**src/rtl/alarm_set_writer_pkg.sv**
```systemverilog
// Shared definitions for the alarm programmer and the alarm memory block.
//   - FSM state encoding (3-bit constants, legacy-compatible with the memory side)
//   - Field limits for hour (0..23) and minute (0..59)
//   - Default memory addresses of the alarm hour/minute bytes
//   - Wrap-around up/down stepping helper used by both edit fields
package alarm_set_writer_pkg;

  localparam logic [2:0] ST_IDLE     = 3'd0;
  localparam logic [2:0] ST_EDIT_HR  = 3'd1;
  localparam logic [2:0] ST_EDIT_MIN = 3'd2;
  localparam logic [2:0] ST_WR_HR    = 3'd3;
  localparam logic [2:0] ST_WR_MIN   = 3'd4;

  localparam logic [7:0] HR_MAX  = 8'd23;
  localparam logic [7:0] MIN_MAX = 8'd59;

  localparam logic [3:0] DEF_ADDR_HR  = 4'h0;
  localparam logic [3:0] DEF_ADDR_MIN = 4'h1;

  // Increment with wrap from max back to 0.
  function automatic logic [7:0] wrap_inc(input logic [7:0] v, input logic [7:0] max);
    return (v >= max) ? 8'd0 : v + 8'd1;
  endfunction

  // Decrement with wrap from 0 up to max.
  function automatic logic [7:0] wrap_dec(input logic [7:0] v, input logic [7:0] max);
    return (v == 8'd0) ? max : v - 8'd1;
  endfunction

  // One edit step: exactly one of up/down moves the field, both or neither hold it.
  function automatic logic [7:0] step_field(input logic [7:0] v, input logic [7:0] max,
                                            input logic up, input logic down);
    logic [7:0] res;
    res = v;
    if (up && !down)      res = wrap_inc(v, max);
    else if (down && !up) res = wrap_dec(v, max);
    return res;
  endfunction

endpackage

```
**src/rtl/alarm_set_writer_btn_edge.sv**
```systemverilog
// Rising-edge detector for one front-panel button.
//   i_clk   : system clock
//   i_rst_n : asynchronous active-low reset
//   i_btn   : button level (already synchronous to i_clk)
//   o_edge  : registered one-cycle pulse, one cycle after the button rises
// A button held high produces exactly one pulse.
module alarm_set_writer_btn_edge (
  input  logic i_clk,
  input  logic i_rst_n,
  input  logic i_btn,
  output logic o_edge
);

  logic r_btn_q;
  logic r_edge;

  always_ff @(posedge i_clk or negedge i_rst_n) begin
    if (!i_rst_n) begin
      r_btn_q <= 1'b0;
      r_edge  <= 1'b0;
    end else begin
      r_btn_q <= i_btn;
      r_edge  <= i_btn & ~r_btn_q;
    end
  end

  assign o_edge = r_edge;

endmodule

```
**src/rtl/alarm_set_writer.sv**
```systemverilog
// Button-driven alarm programmer.
// The user edits the alarm hour and minute with Set/Up/Down; after the minute
// is confirmed the block writes the hour byte, then the minute byte, into the
// alarm memory over a req/ack port, and pulses done.
//
// Ports:
//   clk       : system clock, all logic on posedge
//   reset     : asynchronous active-low reset
//   btnSet    : rising edge enters edit mode / advances to the next field
//   btnUp     : rising edge increments the current field
//   btnDown   : rising edge decrements the current field
//   wrAck     : memory accepts the current write (only meaningful while wrReq=1)
//   wrReq     : write request
//   addr      : write address
//   data      : write data (binary)
//   editing   : 1 while the hour or minute is being edited
//   editHr    : hour being edited (0..23)
//   editMin   : minute being edited (0..59)
//   done      : one-cycle pulse after the minute write is acknowledged
//   dbgState  : current FSM state (ST_* encoding) for observation
//
// Write handshake: wrReq rises with addr/data already valid and then holds
// wrReq, addr and data unchanged until wrAck is sampled high on a clock edge
// while wrReq=1; that edge completes the transfer and wrReq drops. wrAck while
// wrReq=0 has no effect.
module alarm_set_writer
  import alarm_set_writer_pkg::*;
#(
  parameter logic [3:0] ADDR_HR     = DEF_ADDR_HR,
  parameter logic [3:0] ADDR_MIN    = DEF_ADDR_MIN,
  parameter int         TIMEOUT_CYC = 1000,
  parameter int         TO_W        = 10
) (
  input  logic       clk,
  input  logic       reset,
  input  logic       btnSet,
  input  logic       btnUp,
  input  logic       btnDown,
  input  logic       wrAck,
  output logic       wrReq,
  output logic [3:0] addr,
  output logic [7:0] data,
  output logic       editing,
  output logic [7:0] editHr,
  output logic [7:0] editMin,
  output logic       done,
  output logic [2:0] dbgState
);

  localparam logic [TO_W-1:0] TO_LAST = TO_W'(TIMEOUT_CYC - 1);
  localparam logic [TO_W-1:0] TO_ONE  = TO_W'(1);

  // Button edges
  logic w_set_e;
  logic w_up_e;
  logic w_dn_e;
  logic w_any_e;

  alarm_set_writer_btn_edge u_set_edge (
    .i_clk   (clk),
    .i_rst_n (reset),
    .i_btn   (btnSet),
    .o_edge  (w_set_e)
  );

  alarm_set_writer_btn_edge u_up_edge (
    .i_clk   (clk),
    .i_rst_n (reset),
    .i_btn   (btnUp),
    .o_edge  (w_up_e)
  );

  alarm_set_writer_btn_edge u_dn_edge (
    .i_clk   (clk),
    .i_rst_n (reset),
    .i_btn   (btnDown),
    .o_edge  (w_dn_e)
  );

  assign w_any_e = w_set_e | w_up_e | w_dn_e;

  // Registered state and outputs
  logic [2:0]      r_state;
  logic [7:0]      r_hr;
  logic [7:0]      r_min;
  logic [TO_W-1:0] r_to_cnt;
  logic            r_req;
  logic [3:0]      r_addr;
  logic [7:0]      r_data;
  logic            r_done;
  logic            r_editing;

  // Next-state values
  logic [2:0]      w_state_nxt;
  logic [7:0]      w_hr_nxt;
  logic [7:0]      w_min_nxt;
  logic [TO_W-1:0] w_to_cnt_nxt;
  logic            w_req_nxt;
  logic [3:0]      w_addr_nxt;
  logic [7:0]      w_data_nxt;
  logic            w_done_nxt;
  logic            w_editing_nxt;

  always_comb begin
    w_state_nxt   = r_state;
    w_hr_nxt      = r_hr;
    w_min_nxt     = r_min;
    w_to_cnt_nxt  = r_to_cnt;
    w_req_nxt     = r_req;
    w_addr_nxt    = r_addr;
    w_data_nxt    = r_data;
    w_done_nxt    = 1'b0;

    case (r_state)
      ST_IDLE: begin
        // Only Set is honoured here; edited values are kept from last time.
        if (w_set_e) begin
          w_state_nxt  = ST_EDIT_HR;
          w_to_cnt_nxt = '0;
        end
      end

      ST_EDIT_HR: begin
        // Set takes priority over a simultaneous Up/Down: the field is left alone.
        if (w_set_e) begin
          w_state_nxt  = ST_EDIT_MIN;
          w_to_cnt_nxt = '0;
        end else begin
          w_hr_nxt = step_field(r_hr, HR_MAX, w_up_e, w_dn_e);
          if (w_any_e) begin
            w_to_cnt_nxt = '0;
          end else if (r_to_cnt == TO_LAST) begin
            // Inactivity abort: back to idle without writing.
            w_state_nxt  = ST_IDLE;
            w_to_cnt_nxt = '0;
          end else begin
            w_to_cnt_nxt = r_to_cnt + TO_ONE;
          end
        end
      end

      ST_EDIT_MIN: begin
        if (w_set_e) begin
          w_state_nxt  = ST_WR_HR;
          w_to_cnt_nxt = '0;
        end else begin
          w_min_nxt = step_field(r_min, MIN_MAX, w_up_e, w_dn_e);
          if (w_any_e) begin
            w_to_cnt_nxt = '0;
          end else if (r_to_cnt == TO_LAST) begin
            w_state_nxt  = ST_IDLE;
            w_to_cnt_nxt = '0;
          end else begin
            w_to_cnt_nxt = r_to_cnt + TO_ONE;
          end
        end
      end

      ST_WR_HR: begin
        // First cycle in the state loads addr/data and raises the request;
        // afterwards everything holds until the ack.
        if (!r_req) begin
          w_req_nxt  = 1'b1;
          w_addr_nxt = ADDR_HR;
          w_data_nxt = r_hr;
        end else if (wrAck) begin
          w_req_nxt   = 1'b0;
          w_state_nxt = ST_WR_MIN;
        end
      end

      ST_WR_MIN: begin
        if (!r_req) begin
          w_req_nxt  = 1'b1;
          w_addr_nxt = ADDR_MIN;
          w_data_nxt = r_min;
        end else if (wrAck) begin
          w_req_nxt   = 1'b0;
          w_state_nxt = ST_IDLE;
          w_done_nxt  = 1'b1;
        end
      end

      default: begin
        w_state_nxt = ST_IDLE;
        w_req_nxt   = 1'b0;
      end
    endcase

    w_editing_nxt = (w_state_nxt == ST_EDIT_HR) || (w_state_nxt == ST_EDIT_MIN);
  end

  always_ff @(posedge clk or negedge reset) begin
    if (!reset) begin
      r_state   <= ST_IDLE;
      r_hr      <= 8'd0;
      r_min     <= 8'd0;
      r_to_cnt  <= '0;
      r_req     <= 1'b0;
      r_addr    <= 4'd0;
      r_data    <= 8'd0;
      r_done    <= 1'b0;
      r_editing <= 1'b0;
    end else begin
      r_state   <= w_state_nxt;
      r_hr      <= w_hr_nxt;
      r_min     <= w_min_nxt;
      r_to_cnt  <= w_to_cnt_nxt;
      r_req     <= w_req_nxt;
      r_addr    <= w_addr_nxt;
      r_data    <= w_data_nxt;
      r_done    <= w_done_nxt;
      r_editing <= w_editing_nxt;
    end
  end

  assign wrReq    = r_req;
  assign addr     = r_addr;
  assign data     = r_data;
  assign editing  = r_editing;
  assign editHr   = r_hr;
  assign editMin  = r_min;
  assign done     = r_done;
  assign dbgState = r_state;

endmodule

```
**config.mk**
```make
export PLATFORM = asap7
export DESIGN_NAME = alarm_set_writer
export DESIGN_NICKNAME = d
export VERILOG_FILES = /design/src/rtl/alarm_set_writer_pkg.sv /design/src/rtl/alarm_set_writer_btn_edge.sv /design/src/rtl/alarm_set_writer.sv
export SDC_FILE = /design/constraint.sdc
export NUM_CORES = 1
export LEC_CHECK = 0
export BUFFER_PORTS_ARGS = -buffer_cell BUFx2_ASAP7_75t_R
export CORE_MARGIN = 2
export CORE_UTILIZATION = 45
export CORNER = BC
export DETAILED_ROUTE_END_ITERATION = 7
export PLACE_DENSITY = 0.66
export RECOVER_POWER = 100
export SLEW_MARGIN = 20
export SYNTH_ARGS = -nofsm -noshare
export SYNTH_HDL_FRONTEND = slang
export SYNTH_SLANG_ARGS = --single-unit
```
**constraint.sdc**
```tcl
# times in ps, capacitances in fF
create_clock -name clk -period 346 [get_ports clk]
set_input_delay 17.3 -clock clk [delete_from_list [all_inputs] [get_ports clk]]
set_output_delay 17.3 -clock clk [all_outputs]
set_load 5 [all_outputs]
```
Word level (Yosys, flattened, before mapping). Index checks and enable logic that the tools add are counted.

$add $sub $neg: 5. $mul: 0. Divide/modulo/power cells: 0. Magnitude comparators: 2. Eq/ne operators: 10. Shifts and indexed selects: 0. Mux-type cells: 35. Bitwise gates (word level): 9. Reductions and logical operators: 18.

Operator list (number): two-way mux 8 bit (10); two-way mux 10 bit (4); two-way mux 3 bit (9); one-hot mux 10 bit (2 select lines) (1); adder 8 x 1 -> 8 bit, second input constant (2); logical NOT 8 bit (2); one-hot mux 8 bit (2 select lines) (1); subtractor 8 x 1 -> 8 bit, second input constant (2); one-hot mux 3 bit (5 select lines) (1); adder 10 x 1 -> 10 bit, second input constant (1); equality test 10 bit, second input constant (1); equality test 3 x 2 -> 1 bit, second input constant (3); AND reduction 3 bit (3); >= comparator 8 x 5 -> 1 bit, second input constant (1); >= comparator 8 x 6 -> 1 bit, second input constant (1); two-way mux 4 bit (2); one-hot mux 4 bit (2 select lines) (1); equality test 3 x 1 -> 1 bit, second input constant (2); nonzero test 2 bit (3); two-way mux 1 bit (5); inequality test 2 bit, second input constant (2); NOT 1 bit (4); OR reduction 2 bit (2); AND 1 bit (3); other kinds (10) (13).

Register bits after elaboration: 50. Latch bits: 0. RAM bits: 0. Memory bits (read-only): 0. Input bits: 6. Output and inout port bits: 34. Memories kept: 0.

Depth between registers and ports, before layout. Gate-level depths: netlist (run 1).

Depth in word-level cells: 7. Gate-level depth with buffers: 7. Depth with buffers taken out: 5.

By module. Synthesis (run 1) repeated with hierarchy kept, for this count alone.

Cells, all modules: 310. Area total of the unflattened synthesis: 42.326 um^2.

By module, submodules not included: alarm_set_writer (instances 1, cells an instance 295, area each 39.351 um^2, seq. area each 15.542 um^2); alarm_set_writer_btn_edge (instances 3, cells an instance 5, area each 0.991 um^2, seq. area each 0.758 um^2).

Worst setup path after synthesis (run 1). OpenSTA, ideal clock, no wires.

Kind: register -> register. Start point: register r_state[1], in the netlist dbgState[1]. End point: register r_to_cnt[9]. Library setup time: 14.6 ps. Arrival time: 189.4 ps. Required time: 331.4 ps. Setup slack: 142.0 ps. Cell stages (with the launch flop): 7. Path buffers: 1. Clock period less this slack: 204.0 ps. Cells stage by stage: DFFASRHQNx1 > BUFx4f > AND3x2 > OR5x1 > OR4x1 > XOR2x2 > AND2x4.

Cells in the longest elaborated chain, start to end: 4. Elaborated cells on any way between the ends: 8.

RTL lines: start: declaration (line alarm_set_writer.sv:83) `logic [2:0] r_state;`; start signal: assignment (line alarm_set_writer.sv:205) `r_state <= w_state_nxt;`; equality test 3 x 2 -> 1 bit / equality test 3 x 1 -> 1 bit (equally long branches) (line alarm_set_writer.sv:114) `case (r_state)`; OR reduction 2 bit (no line); nonzero test 2 bit (no line); AND reduction 2 bit (no line); end signal: assignment (line alarm_set_writer.sv:208) `r_to_cnt <= w_to_cnt_nxt;`; end: declaration (line alarm_set_writer.sv:86) `logic [TO_W-1:0] r_to_cnt;`.

Parallel ways exist; a longest one is shown, timed or not. A chain may end at the register's enable or synchronous reset.

Worst setup path in the final report (run 1).
Start point: register r_state[0], in the netlist dbgState[0]. End point: register r_hr[2], in the netlist editHr[2].

Cells in the longest elaborated chain, start to end: 2.

RTL lines: equality test 3 x 1 -> 1 bit (line alarm_set_writer.sv:114); AND reduction 3 bit (no line); end signal: assignment (line alarm_set_writer.sv:206) `r_hr <= w_hr_nxt;`; end: declaration (line alarm_set_writer.sv:84) `logic [7:0] r_hr;`.

No other way between the ends.

==> summary.txt, run 1 <==
Setup path
  • CP dominant cell by count: AND5x1
  • CP top delay family: simple AND/OR/NAND/NOR gates
  • Bufs and invs on worst path: 1
  • Critical Path Stages: 5
  • Slowest cell on the critical path: AND5x1
  • Worst Setup Start Kind: flop
  • R2R depth: 5
  • CP required: roughly 370 ps
  • Worst Setup End Kind: flop
  • Critical-path cell list: INVx1 > AND5x1 > AND5x1 > AO21x1 > AO222x2
  • CP Class: flop to flop
  • Crit path DAT: 277 ps
  • Worst-path maximum fanout: 15
  • Crit path largest cell delay: 72 ps

Routing
  • WL/cell: between 1.5 and 2 µm
  • WL M4: about 80 µm
  • 1st-iter DRT viols: about 130
  • Residual DRC: 0
  • Via density: 6.79
  • Post-Route WL: 821 µm
  • Final antenna-violating net count: 0
  • Pre-antenna DRT Iters: 4
  • Vias post-DR: 3028
  • M2 wire length: 329 µm
  • M3 WL: roughly 380 µm

Cells and area
  • Reg area: roughly 18 µm²
  • Multi-input logic area: 20.0 µm²
  • Synthesis-to-layout area growth: 15.3%
  • Fraction of layout cells with a size suffix above 1: 0.294
  • Post-route core utilization: 0.546
  • Non-filler cells, final: between 400 and 500
  • Filler Cell Count: 480
  • Diodes inserted: 0
  • Nets: approximately 380

Timing
  • Max Slew Vio Count: 0
  • Final setup TNS: 0 ps
  • Fmax: about 4000 MHz
  • Crit path time final: 249 ps
  • Hold slack: -0.109 ps
  • Final setup violation count: 0
  • Clock skew: about 4.7 ps
  • Period Utilization, post-route: 0.720
  • Setup ws final: roughly 97 ps
  • RSZ-0062 raised after global routing: no
  • Final hold violations: 1
  • Slew at the pin with the worst max-slew slack: ~160 ps
  • Slew Limit Headroom: 0.493

CTS
  • CTS tree: built
  • Post_cts resized: 0
  • Worst skew pair latency: between 40 and 50 ps
  • Num CTS Buffers: 5
  • Max clock buf depth: 2
  • H-Tree Depth: 2
  • Worst-path clk slew: 34 ps
  • Clock tree sinks: 47
  • CTS Root Cell: BUFx2

Logic synthesis
  • Async set-or-reset flop fraction in the synthesized netlist: 1.00
  • Post-synthesis register bit count: 47
  • Synthesized area: between 40 and 50 µm²
  • Mapped Cells: 298
  • Sequential share of the synthesized area: 0.432
  • Ys Warns: 1
  • Syn Area/Cell: around 0.14 µm²
  • Primary FF master, synth: DFFASRHQNx1
  • Synth unique cells: 35

Status
  • Status: complete, but fails checks
  • Failing checks: negative hold slack

Flow run
  • Number of max-cap violations: 0

Placement
  • Routability congestion estimate: 0.563
  • Dpl ws: 111 ps
  • Port buffer count: 36
  • # placed instances: 428
  • DP HPWL: just under 600 µm

Power
  • Switching Share: 0.466
  • Max IR drop VDD: between 4000 and 5000 µV
  • Pint: between 0.4 and 0.5 mW
  • Clock share of power: 0.128
  • Lkg Pwr: approximately 23 nW
  • Combinational fraction of design power: 0.503
  • Switching power: slightly below 0.4 mW
  • Seq pwr share: 0.368
  • PwrDens: approximately 18000 nW/µm²

Die
  • Die footprint: approximately 180 µm²
  • Starting density of the core: 0.473
  • Cell row count: 34
  • Vert. Die Dim: around 14 µm
  • Core Region: approximately 87 µm²
  • Horiz. Die Dim: 13.6 µm
  • IO Pins: 40

Global route
  • Grt ovf: 0
  • Pin count of the biggest net entering global routing: 48
  • Vias in the first global route: around 2700
  • Global Route Usage Sum: 0.0549
  • First-pass GRT wire length: roughly 1300 µm

Worst hold path
  • HP Class: primary input to async pin
## layout by cell type, fill, tap and decap left out
cell         netlist  layout
OR5x1              4       4
DFFASRHQNx1       47      47
OR2x2              3       3
AND3x1            23      23
AND3x2             1       1
OR3x1             13      13
TIEHIx1            1      47
XOR2x2             3       3
NOR2x1             7       7
BUFx8              0       1
AO21x1            29      29
INVx1             33      35
AND2x4             1       1
BUFx2             13      51
AO22x1             2       2
OAI21x1            9       9
OA21x2            13      13
AO221x1            1       1
AOI22x1            1       1
INVx3              0       1
AND5x1             7       7
OA211x2            6       6
AOI211x1          10      10
XOR2x1             1       1
OR4x1              5       5
AND2x2            24      24
AND4x1             5       5
NAND2x1           12      12
TIELOx1            1       3
AO222x2            1       1
AO32x1             2       2
AOI21x1            3       3
INVx5              0       1
NOR3x1             1       1
XNOR2x2            5       5
## repair_timing
action                    4_1_cts  5_1_grt
setup buffers                   0        0
hold endpoints to repair       10        0
hold buffers                   10        0
## state kept, by name, summed over array words and instances (netlist names), 3 cells and up
| name | count |
|---|---|
| data | 8 |
| dbgState | 3 |
| editHr | 8 |
| editMin | 8 |
| r_to_cnt | 10 |
## per-layer routing
metal | track usage | part of all wire | vias up
M3 | 0.102 | 0.47 | 176
M5 | 0.0178 | 0.038 | 0
M2 | 0.127 | 0.40 | 1682
M7 | 0 | 0 | -
M1 | - | - | 1137
M4 | 0.0222 | 0.095 | 33
M6 | 0 | 0 | 0
## power groups by stage
| stage | sequential, mW | combinational (mW) | clock (mW) |
|---|---|---|---|
| after floorplan | 0.261 | 0.412 | 0 |
| after global placement | 0.313 | 0.419 | 0 |
| after detailed placement | 0.313 | 0.420 | 0 |
| after CTS | 0.308 | 0.424 | 0.111 |
| after global routing | 0.313 | 0.441 | 0.115 |
| final | 0.308 | 0.420 | 0.107 |
## cell usage after synthesis, types with 2 or more instances
master,number,area share
OR5x1,4,0.011
BUFx2,13,0.023
XOR2x2,3,0.012
OA21x2,13,0.032
INVx2,2,0.0028
OAI21x1,9,0.025
AND2x2,24,0.051
OR4x1,5,0.012
OR3x1,13,0.028
XNOR2x2,5,0.019
AOI211x1,10,0.042
AO21x1,29,0.061
OA211x2,6,0.017
BUFx3,7,0.015
AO22x1,2,0.0064
AO32x1,2,0.0057
AND5x1,7,0.020
BUFx4f,2,0.0057
INVx1,33,0.035
AND3x1,23,0.049
DFFASRHQNx1,47,0.43
NOR2x1,7,0.015
AOI21x1,3,0.0085
OR2x2,3,0.0064
NAND2x1,12,0.025
AND4x1,5,0.012
## cell type report
class / instances / share of cell area
multi-input cells: 192 / 0.421
flip-flops and latches: 47 / 0.374
repair buffers: 46 / 0.0704
tie cells: 50 / 0.0459
well taps: 68 / 0.0417
inverters: 35 / 0.0322
clock buffers: 6 / 0.0113
clock inverters: 2 / 0.00368
## worst register-to-register path, stage by stage (launching register included)
cell	delay, ps
DFFASRHQNx1	65
INVx1	25
AND5x1	72
AND5x1	43
AO21x1	13
AO222x2	19
## final timing paths
kind / startpoint / endpoint / slack, ps
max in group asynchronous: reset / editMin[5] / 310
min reg2reg: u_set_edge.r_btn_q / u_set_edge.o_edge / 40
max reg2reg: dbgState[0] / editHr[2] / 97
min in group clk: wrAck / dbgState[2] / 6
max: dbgState[0] / editHr[2] / 97
min: reset / addr[0] / -0.1
## stage by stage
stage,instance area (µm²),hold slack [ps],power (mW)
finish,47.6,-0.109,0.835
global route,47.6,0.996,0.869
CTS,47.6,2.22,0.842
detailed placement,46.2,19.5,0.733
global placement,46.2,19.5,0.732
floorplan,43.4,0.397,0.673
## logic make-up after synthesis
family          share of synthesized area
flops                               0.432
simple gates                        0.239
other cells                       0.00212
buf+inv                            0.0812
xor+xnor                           0.0353
compound gates                      0.210
(Power assumes the default switching activity.)
==> run 2, diff against run 1 <==
==> constraint.sdc (replaced) <==
# times in ps, capacitances in fF
create_clock -name clk -period 260 [get_ports clk]
set_input_delay 13 -clock clk [delete_from_list [all_inputs] [get_ports clk]]
set_output_delay 13 -clock clk [all_outputs]
set_load 5 [all_outputs]
==> run 2 against run 1 <==
The run now ends clean. Flip-flop and latch count unchanged. Routed wire length up 0.24%. Design area up 0.37%. Power up 32%. Sequential power up 25%. Utilization up 0.20 points. Die area unchanged. First-iteration DRC count down 3.9%. Critical path depth unchanged. Hold slack better by 3.3 ps. Final cell count up 0.90%. Maximum frequency up 7.9%.
==> summary.txt, run 2 (synthesis gave the netlist of run 1 again) <==
Setup path
  • Crit path DAT: 261 ps (was 277 ps)
  • Crit path largest cell delay: 66 ps (was 72 ps)
  • Worst-path maximum fanout: 11 (was 15)
  • Reg2reg setup slack: 29 ps (was 97 ps)
  • Critical-path cell list: INVx1 > AND5x1 > AND2x2 > AND5x1 > AO21x1 (was INVx1 > AND5x1 > AND5x1 > AO21x1 > AO222x2)
  • Critical Path Stages: 5 (unchanged)
  • CP Class: flop to flop (unchanged)
  • Crit path from: dbgState[0] (unchanged)
  • CP dominant cell by count: AND5x1 (unchanged)
  • R2R depth: 5 (unchanged)
  • Worst Setup Start Kind: flop (unchanged)
  • Bufs and invs on worst path: 1 (unchanged)
  • Slowest cell on the critical path: DFFASRHQNx1 (was AND5x1)
  • Critical R2R Capture: editHr[5] (was editHr[2])
  • CP top delay family: simple AND/OR/NAND/NOR gates (unchanged)
  • R2r startpoint: dbgState[0] (unchanged)
  • Worst Setup End Kind: flop (unchanged)
  • Critical Path End: editHr[5] (was editHr[2])
  • CP required: 290 ps (was 374 ps)

Cells and area
  • Post-route core utilization: 0.548 (was 0.546)
  • Synthesis-to-layout area growth: 15.8% (was 15.3%)
  • Biggest register: r_to_cnt (unchanged)
  • Nets: 388 (was 383)
  • Fin area: 47.8 µm² (was 47.6 µm²)
  • Diodes inserted: 0 (unchanged)
  • Max FFs per register: 10 (unchanged)
  • Fraction of layout cells with a size suffix above 1: 0.301 (was 0.294)
  • Commonest cells after routing, fill and taps aside: 56 x BUFx2, 47 x DFFASRHQNx1, 47 x TIEHIx1 (was 51 x BUFx2, 47 x DFFASRHQNx1, 47 x TIEHIx1)
  • Most common cell after layout, fill and taps aside: BUFx2 (unchanged)

Die
  • Horiz. Die Dim: 13.6 µm (unchanged)
  • Starting density of the core: 0.473 (unchanged)
  • Die footprint: 184 µm² (unchanged)
  • IO Pins: 40 (unchanged)
  • Core Region: 87.2 µm² (unchanged)
  • Vert. Die Dim: 13.6 µm (unchanged)
  • Cell row count: 34 (unchanged)

Timing
  • Final hold violations: 0 (was 1)
  • Period Utilization, post-route: 0.888 (was 0.720)
  • Max Slew Vio Count: 0 (unchanged)
  • Final setup violation count: 0 (unchanged)
  • RSZ-0062 raised after global routing: no (unchanged)
  • Crit path time final: 231 ps (was 249 ps)
  • Final setup TNS: 0 ps (unchanged)
  • Slew Limit Headroom: 0.497 (was 0.493)
  • Slew at the pin with the worst max-slew slack: 161 ps (was 162 ps)
  • Clock skew: 3.95 ps (was 4.68 ps)
  • Fmax: 4330 MHz (was 4010 MHz)

Placement
  • DP HPWL: 608 µm (was 597 µm)
  • Routability congestion estimate: 0.561 (was 0.563)
  • Dpl cell area: 46.5 µm² (was 46.2 µm²)
  • Port buffer count: 36 (unchanged)

Global route
  • Global Route Usage Sum: 0.0540 (was 0.0549)
  • Pin count of the biggest net entering global routing: 48 (unchanged)
  • Grt ovf: 0 (unchanged)
  • Vias in the first global route: 2679 (was 2697)
  • First-pass GRT wire length: 1300 µm (was 1330 µm)

CTS
  • Clock tree sinks: 47 (unchanged)
  • Hold_buf cts: 11 (was 10)
  • Num CTS Buffers: 5 (unchanged)
  • Max clock buf depth: 2 (unchanged)
  • CTS tree: built (unchanged)
  • Post_cts resized: 0 (unchanged)
  • CTS Root Cell: BUFx2 (unchanged)
  • Worst-path clk slew: 32 ps (was 34 ps)
  • H-Tree Depth: 2 (unchanged)
  • Worst skew pair latency: 42 ps (about the same)
  • Number of setup buffers added after CTS: 0 (unchanged)

Flow run
  • Number of max-cap violations: 0 (unchanged)

Routing
  • Vias post-DR: 3050 (was 3028)
  • Residual DRC: 0 (unchanged)
  • Post-Route WL: 823 µm (was 821 µm)
  • Final antenna-violating net count: 0 (unchanged)
  • WL/cell: 1.83 µm (was 1.84 µm)
  • Via density: 6.78 (was 6.79)
  • Pre-antenna DRT Iters: 4 (unchanged)
  • 1st-iter DRT viols: 122 (was 127)

Power
  • Lkg Pwr: 23.2 nW (about the same)
  • Max IR drop VDD: 5070 µV (was 4040 µV)
  • PwrDens: 23000 nW/µm² (was 17500 nW/µm²)

Status
  • Status: completed (was complete, but fails checks)

Worst hold path
  • HP Class: primary input to async pin (unchanged)
-- run 2: cell count changes in the layout (fill, tap and decap cells not counted) --
| cell | delta |
|---|---|
| BUFx2 | +5 |
| BUFx8 | -1 |
| INVx4 | +1 |
| INVx5 | -1 |
-- run 2: worst min path at each step --
stage	startpoint	end	slack, ps
detailed placement	btnDown	u_dn_edge.r_btn_q	15
global route	btnSet	u_set_edge.r_btn_q	0.05
global placement	btnDown	u_dn_edge.r_btn_q	15
floorplan	reset	addr[0]	-4
finish	reset	r_to_cnt[8]	3
CTS	btnUp	u_up_edge.r_btn_q	2
-- run 2: where the power goes --
group,switching (mW),leakage (nW),internal [mW]
combinational,0.345,17.8,0.250
clock,0.0902,0.332,0.0313
sequential,0.0843,5.12,0.300
-- run 2: layout make-up --
class	instances	area, µm²
Clock buffer	5	0.365
Clock inverter	2	0.160
Fill cell	489	39.5
Inverter	35	1.53
Multi-Input combinational cell	192	20.0
Sequential cell	47	17.8
Tap cell	68	1.98
Tie cell	50	2.19
Timing Repair Buffer	51	3.72
-- run 2: per-stage QoR --
step / hold WS (ps) / worst slack [ps] / cells / power, mW
2_1_floorplan: -3.90 / 56.0 / 346 / 0.896
6_report: 3.21 / 29.2 / 450 / 1.10
3_3_place_gp: 15.1 / 40.9 / 432 / 0.988
4_1_cts: 1.75 / 33.1 / 450 / 1.11
3_5_place_dp: 15.3 / 38.0 / 432 / 0.990
5_1_grt: 0.0464 / 23.3 / 450 / 1.14
-- run 2: routing by layer --
layer	routed length (µm)	up-vias	track usage
M1	-	1146	-
M2	332	1720	0.125
M3	401	162	0.106
M4	73	22	0.0191
M5	16	0	0.0120
M6	0	0	0
M7	0	-	0
==> run 3, diff against run 2 <==
--- a/config.mk
+++ b/config.mk
@@ -5,6 +5,7 @@
 export SDC_FILE = /design/constraint.sdc
 export NUM_CORES = 1
 export LEC_CHECK = 0
+export ABC_AREA = 1
 export BUFFER_PORTS_ARGS = -buffer_cell BUFx2_ASAP7_75t_R
 export CORE_MARGIN = 2
 export CORE_UTILIZATION = 45
==> run 3 against run 2 <==
Worst setup slack improved by 4.6 ps. Global-route usage decreased by 0.51 points. Synthesized cell count increased by 7.0%. Final cell count increased by 7.6%. Hold slack improved by 1.6 ps. Largest cell class unchanged. First-iteration DRC count decreased by 48%. Design area increased by 4.3%. Synthesized area increased by 3.9%.
==> summary.txt, run 3 <==
Placement
  • Dpl ws: 60.4 ps (was 38.0 ps)
  • Port buffer count: 36 (unchanged)
  • Routability congestion estimate: 0.549 (was 0.561)
  • DP HPWL: 589 µm (was 608 µm)

Cells and area
  • Commonest cells after routing, fill and taps aside: 56 x BUFx2, 52 x INVx1, 47 x DFFASRHQNx1, 47 x TIEHIx1, 44 x NOR2x1 (was 56 x BUFx2, 47 x DFFASRHQNx1, 47 x TIEHIx1)
  • Diodes inserted: 0 (unchanged)
  • Biggest register: r_to_cnt (unchanged)
  • Synthesis-to-layout area growth: 16.2% (was 15.8%)
  • Max FFs per register: 10 (unchanged)
  • Fraction of layout cells with a size suffix above 1: 0.258 (was 0.301)
  • Most common cell after layout, fill and taps aside: BUFx2 (unchanged)
  • Nets: 419 (was 388)

Setup path
  • R2R depth: 6 (was 5)
  • Slowest cell on the critical path: DFFASRHQNx1 (unchanged)
  • Worst Setup End Kind: flop (unchanged)
  • Critical R2R Capture: data[3] (was editHr[5])
  • CP required: 289 ps (was 290 ps)
  • Bufs and invs on worst path: 0 (was 1)
  • Critical-path cell list: NAND2x2 > NOR2x1 > OR2x2 > AND2x6 > NOR2x1 > AO21x2 (was INVx1 > AND5x1 > AND2x2 > AND5x1 > AO21x1)
  • Crit path largest cell delay: 61 ps (was 66 ps)
  • Crit path DAT: 255 ps (was 261 ps)
  • R2r startpoint: dbgState[0] (unchanged)
  • CP Class: flop to flop (unchanged)
  • CP top delay family: simple AND/OR/NAND/NOR gates (unchanged)
  • Reg2reg setup slack: 34 ps (was 29 ps)
  • Worst Setup Start Kind: flop (unchanged)
  • CP dominant cell by count: NOR2x1 (was AND5x1)
  • Worst-path maximum fanout: 19 (was 11)

Power
  • Clock share of power: 0.105 (was 0.110)
  • Max IR drop VDD: 7440 µV (was 5070 µV)
  • Combinational fraction of design power: 0.585 (was 0.541)
  • Switching power: 0.652 mW (was 0.519 mW)
  • Lkg Pwr: 23.7 nW (was 23.2 nW)
  • Switching Share: 0.486 (was 0.471)
  • Pint: 0.691 mW (was 0.582 mW)
  • Seq pwr share: 0.310 (was 0.349)
  • PwrDens: 27000 nW/µm² (was 23000 nW/µm²)

Logic synthesis
  • Synth top area share: 0.416 (was 0.432)
  • Primary FF master, synth: DFFASRHQNx1 (unchanged)
  • Async set-or-reset flop fraction in the synthesized netlist: 1.00 (unchanged)
  • Area contributors post-synth: DFFASRHQNx1 42%, NOR2x1 8.4%, AO21x1 6.3%, NAND2x1 5.7%, INVx1 4.4% (was DFFASRHQNx1 43%, AO21x1 6.1%, AND2x2 5.1%, AND3x1 4.9%, AOI211x1 4.2%)
  • Count leader, synth: DFFASRHQNx1 (unchanged)
  • Commonest cells in the synthesized netlist: 47 x DFFASRHQNx1, 43 x INVx1, 41 x NOR2x1, 31 x AO21x1, 28 x NAND2x1 (was 47 x DFFASRHQNx1, 33 x INVx1, 29 x AO21x1, 24 x AND2x2, 23 x AND3x1)
  • Sequential share of the synthesized area: 0.416 (was 0.432)
  • Post-synthesis register bit count: 47 (unchanged)
  • Yosys top cell by area: DFFASRHQNx1 (unchanged)
  • Synthesized area: 42.9 µm² (was 41.3 µm²)
  • Mapped Cells: 319 (was 298)
  • Synth unique cells: 33 (was 35)
  • Syn Area/Cell: 0.134 µm² (was 0.139 µm²)
  • Ys Warns: 1 (unchanged)

Die
  • Vert. Die Dim: 13.8 µm (was 13.6 µm)
  • Die footprint: 189 µm² (was 184 µm²)
  • IO Pins: 40 (unchanged)
  • Cell row count: 35 (was 34)
  • Starting density of the core: 0.469 (was 0.473)
  • Core Region: 91.3 µm² (was 87.2 µm²)
  • Horiz. Die Dim: 13.8 µm (was 13.6 µm)

Routing
  • 1st-iter DRT viols: 64 (was 122)
  • Via density: 5.75 (was 6.78)
  • WL M4: 47 µm (was 73 µm)
  • Post-Route WL: 765 µm (was 823 µm)
  • M3 WL: 346 µm (was 401 µm)
  • Vias post-DR: 2785 (was 3050)
  • WL/cell: 1.58 µm (was 1.83 µm)
  • Pre-antenna DRT Iters: 2 (was 4)
  • Residual DRC: 0 (unchanged)
  • Final antenna-violating net count: 0 (unchanged)
  • M2 wire length: 354 µm (was 332 µm)

Global route
  • Vias in the first global route: 2628 (was 2679)
  • First-pass GRT wire length: 1260 µm (was 1300 µm)
  • Global Route Usage Sum: 0.0489 (was 0.0540)
  • Pin count of the biggest net entering global routing: 48 (unchanged)
  • Grt ovf: 0 (unchanged)

Timing
  • Final setup violation count: 0 (unchanged)
  • Max Slew Vio Count: 0 (unchanged)
  • Setup ws final: 33.8 ps (was 29.2 ps)
  • Fmax: 4420 MHz (was 4330 MHz)
  • Period Utilization, post-route: 0.870 (was 0.888)
  • RSZ-0062 raised after global routing: no (unchanged)
  • Slew Limit Headroom: 0.510 (was 0.497)
  • Clock skew: 5.55 ps (was 3.95 ps)
  • Slew at the pin with the worst max-slew slack: 157 ps (was 161 ps)
  • Final setup TNS: 0 ps (unchanged)
  • Crit path time final: 226 ps (was 231 ps)
  • Final hold violations: 0 (unchanged)

CTS
  • Num CTS Buffers: 5 (unchanged)
  • Clock tree sinks: 47 (unchanged)
  • Worst skew pair latency: 42 ps (about the same)
  • Number of setup buffers added after CTS: 0 (unchanged)
  • Worst-path clk slew: 34 ps (was 32 ps)
  • Max clock buf depth: 2 (unchanged)
  • Hold_buf cts: 11 (unchanged)
  • CTS Root Cell: BUFx2 (unchanged)
  • Post_cts resized: 0 (unchanged)
  • CTS tree: built (unchanged)
  • H-Tree Depth: 2 (unchanged)

Worst hold path
  • Hold Path Sink: done
  • HP Class: primary input to flop (was primary input to async pin)
  • WHS Path Cells: 4
  • Worst hold path startpoint: wrAck

Status
  • Status: completed (unchanged)

Flow run
  • Number of max-cap violations: 0 (unchanged)
[run 3: worst register-to-register path, stage delays in order (launching register included)]
cell and delay [ps]:
DFFASRHQNx1 61, NAND2x2 20, NOR2x1 48, OR2x2 33, AND2x6 24, NOR2x1 13
AO21x2 13
[run 3: cell type report]
cell class | instances | area (µm²)
Clock buffer | 6 | 0.539
Clock inverter | 2 | 0.175
Fill cell | 536 | 41.5
Inverter | 55 | 2.45
Multi-Input combinational cell | 203 | 20.9
Sequential cell | 47 | 17.8
Tap cell | 70 | 2.04
Tie cell | 50 | 2.19
Timing Repair Buffer | 51 | 3.72
[run 3: metal layers]
metal  track usage  part of all wire  up-vias
M1               -                 -     1135
M2           0.124              0.46     1519
M3          0.0897              0.45      111
M4          0.0158             0.061       20
M5          0.0101             0.022        0
M6               0                 0        0
M7               0                 0        -
[run 3: logic make-up after synthesis]
kind of cell,Yosys count,share of synthesized area
xor gates and xnor gates,11,0.0411
DFF,47,0.416
other,2,0.00204
and+or+nand+nor,123,0.279
buffers and inverters,67,0.0894
AOI/OAI and AO/OA,69,0.173
[run 3: through the flow]
stage	power (mW)	utilization	hold WS (ps)	std cells	area, µm²
after floorplan	1.13	-	-3.90	367	45.0
after global placement	1.22	0.531	15.0	462	48.5
after detailed placement	1.23	0.531	15.0	462	48.5
after CTS	1.37	0.548	0.856	481	50.0
after global routing	1.40	0.546	1.99	484	49.8
final	1.34	0.546	4.77	484	49.8
[run 3: worst max path at each step]
stage,start,endpoint,slack (ps),depth (start not counted)
2_1_floorplan,dbgState[0],data[3],72,7
3_3_place_gp,u_up_edge.o_edge,editMin[2],61,7
3_5_place_dp,u_up_edge.o_edge,editMin[2],60,7
4_1_cts,u_up_edge.o_edge,editMin[2],52,7
5_1_grt,dbgState[0],data[5],26,6
6_report,dbgState[0],data[3],34,6
[run 3: power by group through the flow]
stage	clock [mW]	sequential, mW	combinational [mW]
3_3_place_gp	0	0.428	0.795
5_1_grt	0.153	0.422	0.825
2_1_floorplan	0	0.395	0.732
4_1_cts	0.144	0.422	0.804
6_report	0.141	0.416	0.787
3_5_place_dp	0	0.428	0.799
